===== src/rtl/umi_arbiter_sched_if.sv =====
// Request/grant bundle between the UMI requesters and the shared-output arbiter.
interface umi_arbiter_sched_if #(
    parameter int unsigned N = 4
) ();
    logic [N-1:0] requests;
    logic         ready;
    logic [N-1:0] grants;

    modport master (output requests, output ready, input grants);
    modport slave  (input requests, input ready, output grants);
endinterface


===== src/rtl/umi_arbiter_sched.sv =====
// UMI output arbiter: fixed-priority / round-robin with grant lock while the sink stalls.
// Optional starvation override compiled in with UMI_ARB_STARVE_EN.
module umi_arbiter_sched #(
    parameter int unsigned N      = 4,
    parameter int unsigned STARVE = 16
) (
    input  logic                 clk,
    input  logic                 nreset,
    input  logic [1:0]           arbmode,
    input  logic [N-1:0]         arbmask,
    umi_arbiter_sched_if.slave   bus
);
    localparam int unsigned PW = 4;
    localparam int unsigned IW = $clog2(N);
    localparam int unsigned CW = 8;

    if (N < 2 || N > 16) begin : g_bad_n
        $error("umi_arbiter_sched: N out of range");
    end
    if (STARVE < 1 || STARVE > 255) begin : g_bad_starve
        $error("umi_arbiter_sched: STARVE out of range");
    end

    typedef enum logic {IDLE, LOCKED} state_e;

    state_e        state_q, state_d;
    logic [IW-1:0] held_q, held_d;
    logic [PW-1:0] ptr_q, ptr_d;

    logic [N-1:0]  elig;
    logic [N-1:0]  grants_c;
    logic          win_vld;
    logic [IW-1:0] win_idx;

`ifdef UMI_ARB_STARVE_EN
    logic [CW-1:0] cnt_q [N];
    logic [CW-1:0] cnt_d [N];
    logic          stv_vld;
    logic [IW-1:0] stv_idx;
`endif

    // Pick the IDLE-state winner among unmasked requesters.
    always_comb begin
        elig    = bus.requests & ~arbmask;
        win_vld = 1'b0;
        win_idx = '0;
        if (arbmode[0]) begin
            // Descending scan so the nearest index at or after the pointer wins last.
            for (int k = N - 1; k >= 0; k--) begin
                if (elig[IW'((32'(ptr_q) + 32'(k)) % N)]) begin
                    win_vld = 1'b1;
                    win_idx = IW'((32'(ptr_q) + 32'(k)) % N);
                end
            end
        end else begin
            for (int i = N - 1; i >= 0; i--) begin
                if (elig[i]) begin
                    win_vld = 1'b1;
                    win_idx = IW'(i);
                end
            end
        end
`ifdef UMI_ARB_STARVE_EN
        stv_vld = 1'b0;
        stv_idx = '0;
        for (int i = N - 1; i >= 0; i--) begin
            if (elig[i] && cnt_q[i] == CW'(STARVE)) begin
                stv_vld = 1'b1;
                stv_idx = IW'(i);
            end
        end
        if (stv_vld) begin
            win_vld = 1'b1;
            win_idx = stv_idx;
        end
`endif
    end

    // Grant vector: held requester while locked, otherwise the fresh winner.
    always_comb begin
        grants_c = '0;
        if (state_q == LOCKED) begin
            grants_c[held_q] = bus.requests[held_q];
        end else if (win_vld) begin
            grants_c[win_idx] = 1'b1;
        end
        if (!nreset) begin
            grants_c = '0;
        end
    end

    assign bus.grants = grants_c;

    always_comb begin
        state_d = state_q;
        held_d  = held_q;
        ptr_d   = ptr_q;
        case (state_q)
            IDLE: begin
                if (win_vld) begin
                    if (bus.ready) begin
                        ptr_d = PW'((32'(win_idx) + 32'd1) % N);
                    end else begin
                        state_d = LOCKED;
                        held_d  = win_idx;
                    end
                end
            end
            LOCKED: begin
                // A dropped request abandons the lock without advancing the pointer.
                if (!bus.requests[held_q]) begin
                    state_d = IDLE;
                end else if (bus.ready) begin
                    state_d = IDLE;
                    ptr_d   = PW'((32'(held_q) + 32'd1) % N);
                end
            end
            default: state_d = IDLE;
        endcase
    end

    always_ff @(posedge clk or negedge nreset) begin
        if (!nreset) begin
            state_q <= IDLE;
            held_q  <= '0;
            ptr_q   <= '0;
        end else begin
            state_q <= state_d;
            held_q  <= held_d;
            ptr_q   <= ptr_d;
        end
    end

`ifdef UMI_ARB_STARVE_EN
    // Per-requester wait counters, saturating at the threshold.
    always_comb begin
        for (int i = 0; i < N; i++) begin
            cnt_d[i] = cnt_q[i];
            if (!bus.requests[i] || (grants_c[i] && bus.ready)) begin
                cnt_d[i] = '0;
            end else if (!arbmask[i] && !grants_c[i] && cnt_q[i] != CW'(STARVE)) begin
                cnt_d[i] = cnt_q[i] + CW'(1);
            end
        end
    end

    always_ff @(posedge clk or negedge nreset) begin
        if (!nreset) begin
            for (int i = 0; i < N; i++) cnt_q[i] <= '0;
        end else begin
            for (int i = 0; i < N; i++) cnt_q[i] <= cnt_d[i];
        end
    end
`endif
endmodule


===== src/flat_wrapper.sv =====
// flat-port wrapper written by rule: the top's interface ports become plain ports
module umi_arbiter_sched_flat 
#(
    parameter int unsigned N      = 4,
    parameter int unsigned STARVE = 16
)
  (clk, nreset, arbmode, arbmask, bus_requests, bus_ready, bus_grants);
  umi_arbiter_sched_if #(.N(N)) bus_i ();
  input  logic clk;
  input  logic nreset;
  input  logic [1:0] arbmode;
  input  logic [N-1:0] arbmask;
  input wire logic [$bits(bus_i.requests)-1:0] bus_requests;
  input wire logic [$bits(bus_i.ready)-1:0] bus_ready;
  output wire logic [$bits(bus_i.grants)-1:0] bus_grants;
  assign bus_i.requests = bus_requests;
  assign bus_i.ready = bus_ready;
  assign bus_grants = bus_i.grants;
  umi_arbiter_sched #(.N(N), .STARVE(STARVE)) u_core (.clk(clk), .nreset(nreset), .arbmode(arbmode), .arbmask(arbmask), .bus(bus_i));
endmodule

===== config.mk =====
export PLATFORM = asap7
export DESIGN_NAME = umi_arbiter_sched_flat
export DESIGN_NICKNAME = d
export VERILOG_FILES = /design/src/rtl/umi_arbiter_sched_if.sv /design/src/rtl/umi_arbiter_sched.sv /design/src/flat_wrapper.sv
export SDC_FILE = /design/constraint.sdc
export NUM_CORES = 1
export LEC_CHECK = 0
export ABC_AREA = 1
export BUFFER_PORTS_ARGS = -buffer_cell BUFx2_ASAP7_75t_R
export CORE_MARGIN = 1
export CORE_UTILIZATION = 60
export CORNER = TC
export CTS_CLUSTER_DIAMETER = 8
export CTS_CLUSTER_SIZE = 10
export DETAILED_ROUTE_END_ITERATION = 7
export PLACE_DENSITY = 0.85
export SLEW_MARGIN = 20
export SYNTH_ARGS = -nofsm -noshare
export SYNTH_HDL_FRONTEND = slang
export SYNTH_SLANG_ARGS = --single-unit

===== constraint.sdc =====
# times in ps, capacitances in fF
create_clock -name clk -period 720 [get_ports clk]
set_input_delay 72 -clock clk [delete_from_list [all_inputs] [get_ports clk]]
set_output_delay 72 -clock clk [all_outputs]
set_load 2 [all_outputs]

# After elaboration in Yosys (flattened, before gate mapping)
# Index checks and enable logic that the tools add are counted.
[word_totals]
output_inout_bits = 4
regBits = 5
wordCells = 73
[op_classes]
eq_ne = 4
reduce_logical = 4
magnitude_cmp = 8
n_addsub = 5
bitwise = 5
n_mux = 44
[op_table]
columns = ["cell", "count"]
rows = [
  ["$mux W2", 13],
  ["$mux W1", 19],
  ["$lt A2 B3 Y1 const B", 6],
  ["$mux W4", 3],
  ["$bmux W1 S2", 5],
  ["$and A4 B4 Y4", 2],
  ["$add A2 B1 Y2 const B", 3],
  ["$ne A2 B2 Y1 const B", 3],
  ["$add A2 B2 Y2 const B", 2],
  ["$demux W1 S2", 2],
  ["$ge A2 B1 Y1 const B", 2],
  ["$not A4 Y4", 1],
  ["$pmux W2 S2", 1],
  ["$reduce_and A4 Y1", 1],
  ["$reduce_and A3 Y1", 1],
  ["$logic_and A1 B1 Y1", 2],
  ["$ne A2 B1 Y1 const B", 1],
  ["$not A1 Y1", 2],
  ["$pmux W1 S2", 1],
]

# Depth between registers and ports, before layout
# Gate-level depths: netlist of run 1.
[depth]
word_depth = 16
mapped_depth = 12
ltp_nobuf = 11

# Worst setup path after synthesis of run 1
# Ideal clock, no wire load.
[synth_path]
path_type = "register -> output"
from = "register u_core.ptr_q[0]"
to = "output port bus_grants[1]"
t_arrival_ps = 272.2
path_buffers = 2
stages_incl_launch_ff = 12
t_required_ps = 648.0
slack_ps = 375.8
path_cell_list = "DFFASRHQNx1 -> BUFx6f -> BUFx12f -> AOI21x1 -> INVx2 -> AOI21x1 -> NOR2x1 -> OAI21x1 -> AOI21x1 -> OAI21x1 -> AND3x1 -> OA21x2"
[synth_via]
elab_chain_len = 15
elab_cells_between_ends = 29
classes_between = "3 x add/sub; 2 x order compare; 23 x mux; 1 x reduce/logical"
[synth_rtl]
columns = ["item", "line", "rtl"]
rows = [
  ["from (decl)", "umi_arbiter_sched.sv:28", "logic [PW-1:0] ptr_q, ptr_d;"],
  ["from (signal assigned)", "umi_arbiter_sched.sv:130", "ptr_q <= ptr_d;"],
  ["$add A2 B2 Y2", "umi_arbiter_sched.sv:50, umi_arbiter_sched.sv:52", ""],
  ["$bmux W1 S2", "umi_arbiter_sched.sv:50", "if (elig[IW'((32'(ptr_q) + 32'(k)) % N)]) begin"],
  ["$mux W1 (not written as such)", "umi_arbiter_sched.sv:50", ""],
  ["$mux W2 (4 in series)", "umi_arbiter_sched.sv:50", ""],
  ["$mux W2", "umi_arbiter_sched.sv:47", "if (arbmode[0]) begin"],
  ["$lt A2 B3 Y1 (not written as such) or $ge A2 B1 Y1 (tied branches)", "umi_arbiter_sched.sv:85", "grants_c[win_idx] = 1'b1;"],
  ["$logic_and A1 B1 Y1 (not written as such)", "umi_arbiter_sched.sv:85", ""],
  ["$mux W1 (not written as such)", "umi_arbiter_sched.sv:85", ""],
  ["$demux W1 S2", "umi_arbiter_sched.sv:85", ""],
  ["$mux W4 *", "umi_arbiter_sched.sv:84", "end else if (win_vld) begin"],
  ["$mux W4 *", "umi_arbiter_sched.sv:82", "if (state_q == LOCKED) begin"],
  ["$mux W4 *", "umi_arbiter_sched.sv:87", "if (!nreset) begin"],
  ["to (decl)", "flat_wrapper.sv:15", "output wire logic [$bits(bus_i.grants)-1:0] bus_grants;"],
]
# Mark *: on every way between the ends. The rest lies on a longest branch, timed or not. The select of a mux whose other input is x is not followed.

# Worst setup path in the final report of run 1
[layout_path]
from = "register u_core.ptr_q[0]"
to = "output port bus_grants[2]"
# The elaborated chain is that of the path after synthesis.

==> results.md, run 1 <==
- Hold buffer count at CTS: 0
- Vias per cell: around 6.4
- Setup crit end kind: output port
- Row Count: 16
- Reg-to-reg endpoint: u_core.ptr_q[1]$_DFFE_PN0P_
- CTS tree: built
- Worst Setup Path Type: reg2out
- Status: finished clean
- Max FO, Critical Path: 14
- Worst path top cell family by delay: flip-flops
- Primary FF master, synth: DFFASRHQNx1
- Drt wl/cell: 1.37 um
- Synthesized flop and latch total: 5
- DIE HEIGHT: 6.63 um
- Multi-input logic area: about 9.2 um2
- Core area: 19.8 um2
- Worst Reg-to-Reg Cells: 9
- Largest cells by area after synthesis: AOI21x1, DFFASRHQNx1, OAI21x1
- Instance count on the critical path: 10
- CP max stage delay: around 130 ps
- Remaining DRCs: 0
- CP bufs+invs: 3
- Tmin final: approximately 490 ps
- Synth cell types: 21
- Worst relative slew slack: 0.389
- Fraction of layout instances using a drive strength above 1: 0.214
- Gpl congestion: roughly 0.46
- Global-route wire length before repair: between 400 and 500 um
- Fin worst setup slack: about 230 ps
- Largest net degree at the start of global routing: 15
- Placement Setup Slack: ~280 ps
- Die Footprint: between 40 and 50 um2
- Nets: 154
- Register area: between 1.5 and 2 um2
- Yosys top cell area share: 0.190
- Worst Path Required: around 650 ps
- Horiz. Die Dim: 6.63 um
- Worst min path class: in2async
- Final core occ: 0.742
- CP cell instances: INVx8 > AOI21x1 > OR3x1 > NAND2x1 > AO21x1 > OAI21x1 > INVx1 > AND3x1 > OA21x2 > BUFx2
- Worst VDD drop: between 3 and 4 mV
- Fin. max-slew vios: 0
- Worst Setup Start Kind: register
- Worst r2r src: u_core.ptr_q[0]$_DFFE_PN0P_
- Clock transition at the registers of the reported paths: approximately 12 ps
- Post-CTS sizing: 0
- DRT iter0 DRCs: 30
- Starting density of the core: 0.649
- GRT overflow: 0
- # diodes: 0
- Post-DP HPWL: 203 um
- Area grow syn2layout: 14.3%
- Asr flop ratio synth: 1.00
- Port bufs: 15
- Ports: 17
- Final ANT Viol Nets: 0
- Final Instance Area: ~15 um2
- Clk Tree Root Cell: BUFx2
- FILL cells: 128
- Cells after Synth: 121
- CP arrival: just over 400 ps
- Fmax: roughly 2100 MHz
- CTS Buf Count: 3
- Worst slew pin tran: just under 200 ps
- Total wire length: about 240 um
- Max cap viols: 0
- CTS Sinks: 5
- Most numerous cell in the Yosys netlist: AOI21x1
- Clock buffer depth: 2
- Synth Cell Area: ~13 um2
- DR pass1 iterations: 2
- Routed via count: roughly 1100
- Reg-to-reg setup timing slack: roughly 340 ps
- Final hold vios: 0
- RSZ-0062 raised after global routing: false
- TNS Setup: 0 ps
- Placed Instance Area: 14.4 um2
- Final worst path period share: 0.676
- Vias in the first global route: approximately 1000
- GRT Resource Usage Total: 0.0735
- Power density cells: 8840 nW/um2
- Synth area leader: AOI21x1
- Post-CTS Setup Inserts: 0
- Worst skew pair latency: 35 ps
- Total power: ~130 uW
- Ys Warns: 1
- Slowest-stage cell, CP: DFFASRHQNx1
- Syn avg cell area: between 0.1 and 0.15 um2
- Static Leak: 9.64 nW
- Top cells by count, synth: AOI21x1, INVx1, OAI21x1, NOR2x1, OR3x1
- Register area share after synthesis: 0.147
- # setup viols final: 0
- Clk_skew: about 1.4 ps
- H-tree depth: 1
worst register-to-register path, stage by stage, from the launching register on:
cell	delay (ps)
DFFASRHQNx1	131
INVx8	38
AOI21x1	22
OR3x1	38
NAND2x1	22
AO21x1	24
OAI21x1	22
AOI21x1	22
XOR2x2	33
AOI21x1	12
power by group:
part           total [mW]  internal (mW)  switching (mW)
Sequential         0.0257         0.0130          0.0127
Combinational      0.0954         0.0406          0.0548
Clock             0.00889        0.00555         0.00333
Total               0.130         0.0591          0.0709
cell families after synthesis:
kind of cell              share of synthesized area
AOI/OAI and AO/OA                             0.425
and+or+nand+nor                               0.253
buffers and inverters                         0.135
DFF                                           0.147
xor gates and xnor gates                     0.0374
other                                       0.00340
layout by cell type (no fill, tap or decap):
cell type    count
AOI21x1         21
INVx1           20
BUFx2           19
OAI21x1         16
NOR2x1          12
OR3x1           10
NAND2x1          8
AO21x1           6
OA21x2           5
AND3x1           5
DFFASRHQNx1      5
TIEHIx1          5
XOR2x2           2
INVx8            1
INVx2            1
XNOR2x2          1
OR4x1            1
AO32x1           1
AND2x2           1
cell type report:
type                       instances  share of cell area
tie                                5              0.0149
multi-input combinational         89               0.625
sequential                         5               0.129
inverter                          22              0.0733
clock buffer                       4              0.0198
timing repair buffer              15              0.0743
tap                               32              0.0634
worst max-delay path by stage:
stage,startpoint,endpoint
6_report,u_core.ptr_q[0]$_DFFE_PN0P_,bus_grants[2]
5_1_grt,u_core.ptr_q[0]$_DFFE_PN0P_,bus_grants[2]
4_1_cts,u_core.ptr_q[0]$_DFFE_PN0P_,bus_grants[2]
3_5_place_dp,u_core.ptr_q[0]$_DFFE_PN0P_,bus_grants[2]
3_3_place_gp,u_core.ptr_q[0]$_DFFE_PN0P_,bus_grants[2]
2_1_floorplan,u_core.ptr_q[0]$_DFFE_PN0P_,bus_grants[1]
metal layers:
metal | vias up | routed length, um | global-route usage
M3 | 64 | 114 | 0.139
M4 | 13 | 21 | 0.00588
M5 | 0 | 11 | 0.0311
M2 | 583 | 89 | 0.183
M6 | 0 | 0 | 0
M7 | - | 0 | 0
M1 | 436 | - | -
through the flow:
step,hold WS (ps),instances
floorplan,50.8,125
global route,32.7,172
detailed placement,71.8,168
global placement,71.6,168
finish,33.3,172
CTS,32.8,172
state kept, by name, indices dropped and copies added (netlist names):
| register | count |
|---|---|
| u_core.state_q | 1 |
| u_core.ptr_q | 2 |
| u_core.held_q | 2 |
Power figures use the tool's default switching activity.
==> inputs of run 2 (changes only) <==
--- a/config.mk
+++ b/config.mk
@@ -5,15 +5,15 @@
 export SDC_FILE = /design/constraint.sdc
 export NUM_CORES = 1
 export LEC_CHECK = 0
-export ABC_AREA = 1
+export ABC_AREA = 0
 export BUFFER_PORTS_ARGS = -buffer_cell BUFx2_ASAP7_75t_R
 export CORE_MARGIN = 1
-export CORE_UTILIZATION = 60
+export CORE_UTILIZATION = 53
 export CORNER = TC
 export CTS_CLUSTER_DIAMETER = 8
 export CTS_CLUSTER_SIZE = 10
 export DETAILED_ROUTE_END_ITERATION = 7
-export PLACE_DENSITY = 0.85
+export PLACE_DENSITY = 0.79
 export SLEW_MARGIN = 20
 export SYNTH_ARGS = -nofsm -noshare
 export SYNTH_HDL_FRONTEND = slang
==> constraint.sdc (replaced) <==
# times in ps, capacitances in fF
create_clock -name clk -period 503 [get_ports clk]
set_input_delay 50.3 -clock clk [delete_from_list [all_inputs] [get_ports clk]]
set_output_delay 50.3 -clock clk [all_outputs]
set_load 2 [all_outputs]
==> results.md, run 2 <==
- Status: finished clean
- Starting density of the core: 0.565 (-0.0838)
- Synth area leader: DFFASRHQNx1
- Gpl congestion: 0.477 (+3.5%)
- CP cell instances: AND2x2 > AO33x2 > AOI211x1 > OA21x2 > AND4x1 > OA21x2 > BUFx2
- Final worst path period share: 0.736
- Row Count: 15 (-1)
- Core area: 17.3 um2 (-13%)
- Placement Setup Slack: 173 ps (-105 ps)
- Horiz. Die Dim: 6.29 um (-5.1%)
- Cell Count Post-Placement: 131 (-22%)
- Hold buffer count at CTS: 0 (unchanged)
- # setup viols final: 0 (unchanged)
- DR pass1 iterations: 2 (unchanged)
- Port bufs: 15 (unchanged)
- Ys Warns: 1 (unchanged)
- RSZ-0062 raised after global routing: false
- Clock transition at the registers of the reported paths: 12 ps (about the same)
- Worst slew pin tran: 84.2 ps (-111 ps)
- Largest net degree at the start of global routing: 11 (-4)
- Register area share after synthesis: 0.194 (+0.0468)
- Vias in the first global route: 792 (-23%)
- Most frequent cells in the layout: BUFx2, INVx1, OA21x2
- Fraction of layout instances using a drive strength above 1: 0.410 (+0.195)
- Vias per cell: 6.43 (+0.90%)
- Global-route wire length before repair: 311 um (-26%)
- Biggest regs: u_core.held_q: 2 flops, u_core.ptr_q: 2 flops, u_core.state_q: 1 flops
- Nets: 119 (-23%)
- Worst Setup Start Kind: register
- # diodes: 0 (unchanged)
- Routed length on M2: 72 um (-19%)
- CP arrival: 320 ps (-94 ps)
- Routed via count: 868 (-21%)
- Drt wl/cell: 1.33 um (-3.4%)
- Fin cells: 135 (-22%)
- GRT Resource Usage Total: 0.0597 (-0.0139)
- Fin worst setup slack: 133 ps (-101 ps)
- Most common cell after layout, fill and taps aside: BUFx2
- Worst Setup Path Type: reg2out
- GRT overflow: 0 (unchanged)
- Worst VDD drop: 1.75 mV (-50%)
- Worst path top cell family by delay: compound AO/OA/AOI/OAI gates
- Static Leak: 7.98 nW (-17%)
- Fmax: 2700 MHz
- CP bufs+invs: 1 (-2)
- CTS Buf Count: 3 (unchanged)
- Slowest-stage cell, CP: DFFASRHQNx1
- Worst min path class: in2async
- Instance count on the critical path: 7 (-3)
- Largest cells by area after synthesis: DFFASRHQNx1, OA21x2, INVx1
- Max FO, Critical Path: 5 (-9)
- CP max stage delay: 75 ps (-56 ps)
- CTS tree: built
- Post-DP HPWL: 157 um (-23%)
- Power density cells: 6340 nW/um2 (-28%)
- DIE HEIGHT: 6.29 um (-5.1%)
- Clk_skew: 2.06 ps (+0.657 ps)
- Worst relative slew slack: 0.737 (+0.348)
- H-tree depth: 1 (unchanged)
- Die Footprint: 39.6 um2 (-10%)
- Worst Reg-to-Reg Cells: 6 (-3)
- Post-CTS sizing: 0 (unchanged)
- Clock buffer depth: 2 (unchanged)
- Synth Cell Area: 9.77 um2 (-24%)
- Ports: 17 (unchanged)
- Routed wl M3: 86 um (-25%)
- Remaining DRCs: 0 (unchanged)
- Clk Tree Root Cell: BUFx2
- Total wire length: 179 um (-24%)
- Top cells by count, synth: INVx1, OA21x2
- Worst Path Required: 453 ps (-195 ps)
- Primary FF master, synth: DFFASRHQNx1
- Post-CTS Setup Inserts: 0 (unchanged)
- FILL cells: 106 (-17%)
- Asr flop ratio synth: 1.00 (unchanged)
- Most numerous cell in the Yosys netlist: INVx1
- Final ANT Viol Nets: 0 (unchanged)
- Final hold vios: 0 (unchanged)
- CTS Sinks: 5 (unchanged)
- Cells after Synth: 84 (-31%)
- Worst skew pair latency: 36 ps (about the same)
- Area grow syn2layout: 20.7%
- Setup crit end kind: output port
- Tmin final: about 370 ps
- DRT iter0 DRCs: 24 (-20%)
- TNS Setup: 0 ps (unchanged)
- Fin. max-slew vios: 0 (unchanged)
- Most used cell, CP: OA21x2
- Synthesized flop and latch total: 5 (unchanged)
- M4 WL: 10 um (-52%)
- Total power: 74.8 uW (-42%)
- Max cap viols: 0 (unchanged)
- Synth cell types: 28 (+33%)
- Yosys top cell area share: 0.194 (+0.00377)
- Syn avg cell area: 0.116 um2 (+9.3%)
[run 2: cell count changes in the layout (fill, tap and decap cells not counted), moves of 5 or more]
cell and change:
AOI21x1 -16, OAI21x1 -11, OR3x1 -9, NOR2x1 -10, OA211x2 +5
[run 2: logic make-up (layout without fill, tap and decap cells)]
kind of cell	count (synthesis)	in the layout	share of synthesized area
AOI/OAI and AO/OA	37	37	0.452
and+or+nand+nor	23	23	0.236
DFF	5	5	0.194
other	1	5	0.00448
buffers and inverters	18	35	0.113
[run 2: worst paths after layout]
check / from / slack (ps) / to
max reg2reg: u_core.held_q[0]$_DFFE_PN0P_ / 208 / u_core.ptr_q[1]$_DFFE_PN0P_
max in group asynchronous: nreset / 479 / u_core.ptr_q[1]$_DFFE_PN0P_
min reg2reg: u_core.held_q[1]$_DFFE_PN0P_ / 91 / u_core.held_q[1]$_DFFE_PN0P_
min: nreset / 10 / u_core.held_q[1]$_DFFE_PN0P_
max: u_core.ptr_q[1]$_DFFE_PN0P_ / 133 / bus_grants[2]
min in group clk: bus_ready / 24 / u_core.state_q$_DFF_PN0_
[run 2: where the power goes]
| group | internal (mW) | switching, mW | total (mW) | leakage [nW] |
|---|---|---|---|---|
| combinational | 0.0195 | 0.0187 | 0.0382 | 6.82 |
| clock | 0.00795 | 0.00477 | 0.0127 | 0.273 |
| sequential | 0.0164 | 0.00750 | 0.0239 | 0.887 |
| total | 0.0438 | 0.0310 | 0.0748 | 7.98 |
[run 2: worst reg2reg max path, delay by kind of cell (launching register included)]
family	cells	stage delay, ps
AO/OA/AOI/OAI	4	143
flip-flops	1	87
AND/OR/NAND/NOR	2	58
[run 2: area by class of cell]
class | count | area (um2) | area share
Multi-Input combinational cell | 60 | 6.72 | 0.570
Sequential cell | 5 | 1.90 | 0.161
Timing Repair Buffer | 15 | 1.09 | 0.0927
Tap cell | 30 | 0.875 | 0.0742
Inverter | 16 | 0.700 | 0.0593
Clock buffer | 4 | 0.292 | 0.0247
Tie cell | 5 | 0.219 | 0.0185
[run 2: metrics by stage]
stage	hold WS, ps	cell area [um2]	utilization
after floorplan	29.1	9.94	-
after global placement	49.2	11.5	0.666
after detailed placement	49.6	11.5	0.666
after CTS	10.1	11.8	0.683
after global routing	11.1	11.8	0.683
final	9.74	11.8	0.683
[run 2: routing by layer]
metal | track usage | vias to the layer above | share of wire
M7 | 0 | - | 0
M1 | - | 346 | -
M4 | 0.00825 | 12 | 0.056
M3 | 0.116 | 54 | 0.48
M5 | 0.0390 | 0 | 0.056
M6 | 0 | 0 | 0
M2 | 0.128 | 456 | 0.40
==> inputs of run 3 (changes only) <==
==> constraint.sdc (replaced) <==
# times in ps, capacitances in fF
create_clock -name clk -period 385 [get_ports clk]
set_input_delay 38.5 -clock clk [delete_from_list [all_inputs] [get_ports clk]]
set_output_delay 38.5 -clock clk [all_outputs]
set_load 2 [all_outputs]
==> results.md, run 3 (synthesis results as in run 2) <==
- Reg-to-reg setup timing slack: 90 ps (-118 ps)
- CTS Buf Count: 3 (unchanged)
- Fin worst setup slack: 28.8 ps (-104 ps)
- Status: finished clean
- Setup crit end kind: output port
- RSZ-0062 raised after global routing: false
- Power density cells: 8270 nW/um2 (+30%)
- DIE HEIGHT: 6.29 um (unchanged)
- Worst Path Required: 347 ps (-106 ps)
- Fmax: 2810 MHz
- Core area: 17.3 um2 (unchanged)
- Row Count: 15 (unchanged)
- Worst VDD drop: 2.51 mV (+44%)
- Clock buffer depth: 2 (unchanged)
- Ports: 17 (unchanged)
- Horiz. Die Dim: 6.29 um (unchanged)
- Worst min path class: in2reg
- # setup viols final: 0 (unchanged)
- # diodes: 0 (unchanged)
- Area grow syn2layout: 21.5%
- TNS Setup: 0 ps (unchanged)
- Switching share of power: 0.415 (+0.00115)
- Global-route wire length before repair: 339 um (+9.0%)
- Seq pwr share: 0.319 (about the same)
- CP arrival: 318 ps (-2 ps)
- Static Leak: 8.05 nW (+0.85%)
- H-tree depth: 1 (unchanged)
- Biggest regs: u_core.held_q: 2 flops, u_core.ptr_q: 2 flops, u_core.state_q: 1 flops
- Port bufs: 15 (unchanged)
- Die Footprint: 39.6 um2 (unchanged)
- Critical path origin: u_core.ptr_q[1]$_DFFE_PN0P_
- GRT Resource Usage Total: 0.0638 (+0.00413)
- Drt wl/cell: 1.43 um (+7.6%)
- Comb pwr share: 0.511 (about the same)
- Worst Setup Start Kind: register
- Worst skew pair latency: 36 ps (about the same)
- Vias in the first global route: 816 (+3.0%)
- Total power: 98.1 uW (+31%)
- Max cap viols: 0 (unchanged)
- Vias per cell: 6.50 (+1.1%)
- Clk Tree Root Cell: BUFx2
- Most common cell after layout, fill and taps aside: BUFx2
- Most frequent cells in the layout: BUFx2, INVx1, OA21x2
- M4 WL: 18 um (+80%)
- Internal power: 57.4 uW (+31%)
- Largest net degree at the start of global routing: 11 (unchanged)
- GRT overflow: 0 (unchanged)
- Top sig layer: M5
- Gpl congestion: 0.465 (-2.5%)
- Routed via count: 884 (+1.8%)
- Worst Setup Path Type: reg2out
- Max FO, Critical Path: 5 (unchanged)
- Post-DP HPWL: 162 um (+3.1%)
- Worst relative slew slack: 0.733 (-0.00401)
- Starting density of the core: 0.565 (unchanged)
- Worst slew pin tran: 85.4 ps (+1.28 ps)
- Clk_skew: 1.64 ps (-0.415 ps)
- Clock transition at the registers of the reported paths: 12 ps (about the same)
- DR pass1 iterations: 4 (+2)
- Final hold vios: 0 (unchanged)
- Fraction of layout instances using a drive strength above 1: 0.415 (+0.00557)
- CTS tree: built
- Fin. max-slew vios: 0 (unchanged)
- Total wire length: 194 um (+8.4%)
- Worst r2r src: u_core.held_q[0]$_DFFE_PN0P_
- Routed length on M2: 74 um (+2.8%)
- Worst Hold Launch: bus_ready
- NetSw: 40.8 uW (+32%)
- Tmin final: about 360 ps
- Nets: 120 (+0.84%)
- Routed wl M3: 93 um (+8.1%)
- Final ANT Viol Nets: 0 (unchanged)
- Final worst path period share: 0.925
- Remaining DRCs: 0 (unchanged)
- Placement Setup Slack: 68.4 ps (-104 ps)
- DRT iter0 DRCs: 21 (-13%)
- CTS Sinks: 5 (unchanged)
- Power share of the clock group: 0.170 (about the same)
[run 3: worst paths after layout]
path	end	cells after the start
worst max-delay path	bus_grants[2]	7
worst min-delay path	u_core.state_q$_DFF_PN0_	2
worst max register to register	u_core.ptr_q[1]$_DFFE_PN0P_	6
worst min register to register	u_core.held_q[1]$_DFFE_PN0P_	2
max in group asynchronous	u_core.ptr_q[1]$_DFFE_PN0P_	2
min in group asynchronous	u_core.ptr_q[0]$_DFFE_PN0P_	2
[run 3: worst max-delay path: stages, from the launching register on]
cell,delay (ps)
DFFASRHQNx1,74
AND2x2,32
AO33x2,41
AOI211x1,27
OA21x2,33
AND4x1,31
OA21x2,21
BUFx2,20
[run 3: layer usage]
metal | vias up | GRT usage
M1 | 348 | -
M2 | 465 | 0.144
M3 | 62 | 0.122
M4 | 9 | 0.0113
M5 | 0 | 0.0337
M6 | 0 | 0
M7 | - | 0
[run 3: stage by stage]
step	util	hold slack [ps]	std cells	area (um2)
after floorplan	-	17.3	88	9.94
after global placement	0.666	37.5	131	11.5
after detailed placement	0.666	37.8	131	11.5
after CTS	0.687	12.7	136	11.9
after global routing	0.687	13.1	136	11.9
final	0.687	12.4	136	11.9
[run 3: cell type report]
class	count	area (um2)
multi-input cells	60	6.72
fillers	125	5.41
flip-flops and latches	5	1.90
repair buffers	16	1.17
well taps	30	0.875
inverters	16	0.700
clock buffers	4	0.292
tie cells	5	0.219
[run 3: repair_timing]
action,in CTS,in global routing
hold endpoints to repair,5,0
gates resized for setup,0,0
endpoints found under the setup margin,0,0
hold buffers,1,0
setup buffers,0,0
[run 3: power by group through the flow]
stage                     sequential [mW]  clock [mW]  combinational (mW)
final                              0.0313      0.0167              0.0502
after floorplan                    0.0269           0              0.0497
after CTS                          0.0312      0.0168              0.0501
after detailed placement           0.0314           0              0.0498
after global placement             0.0314           0              0.0494
after global routing               0.0319      0.0172              0.0528
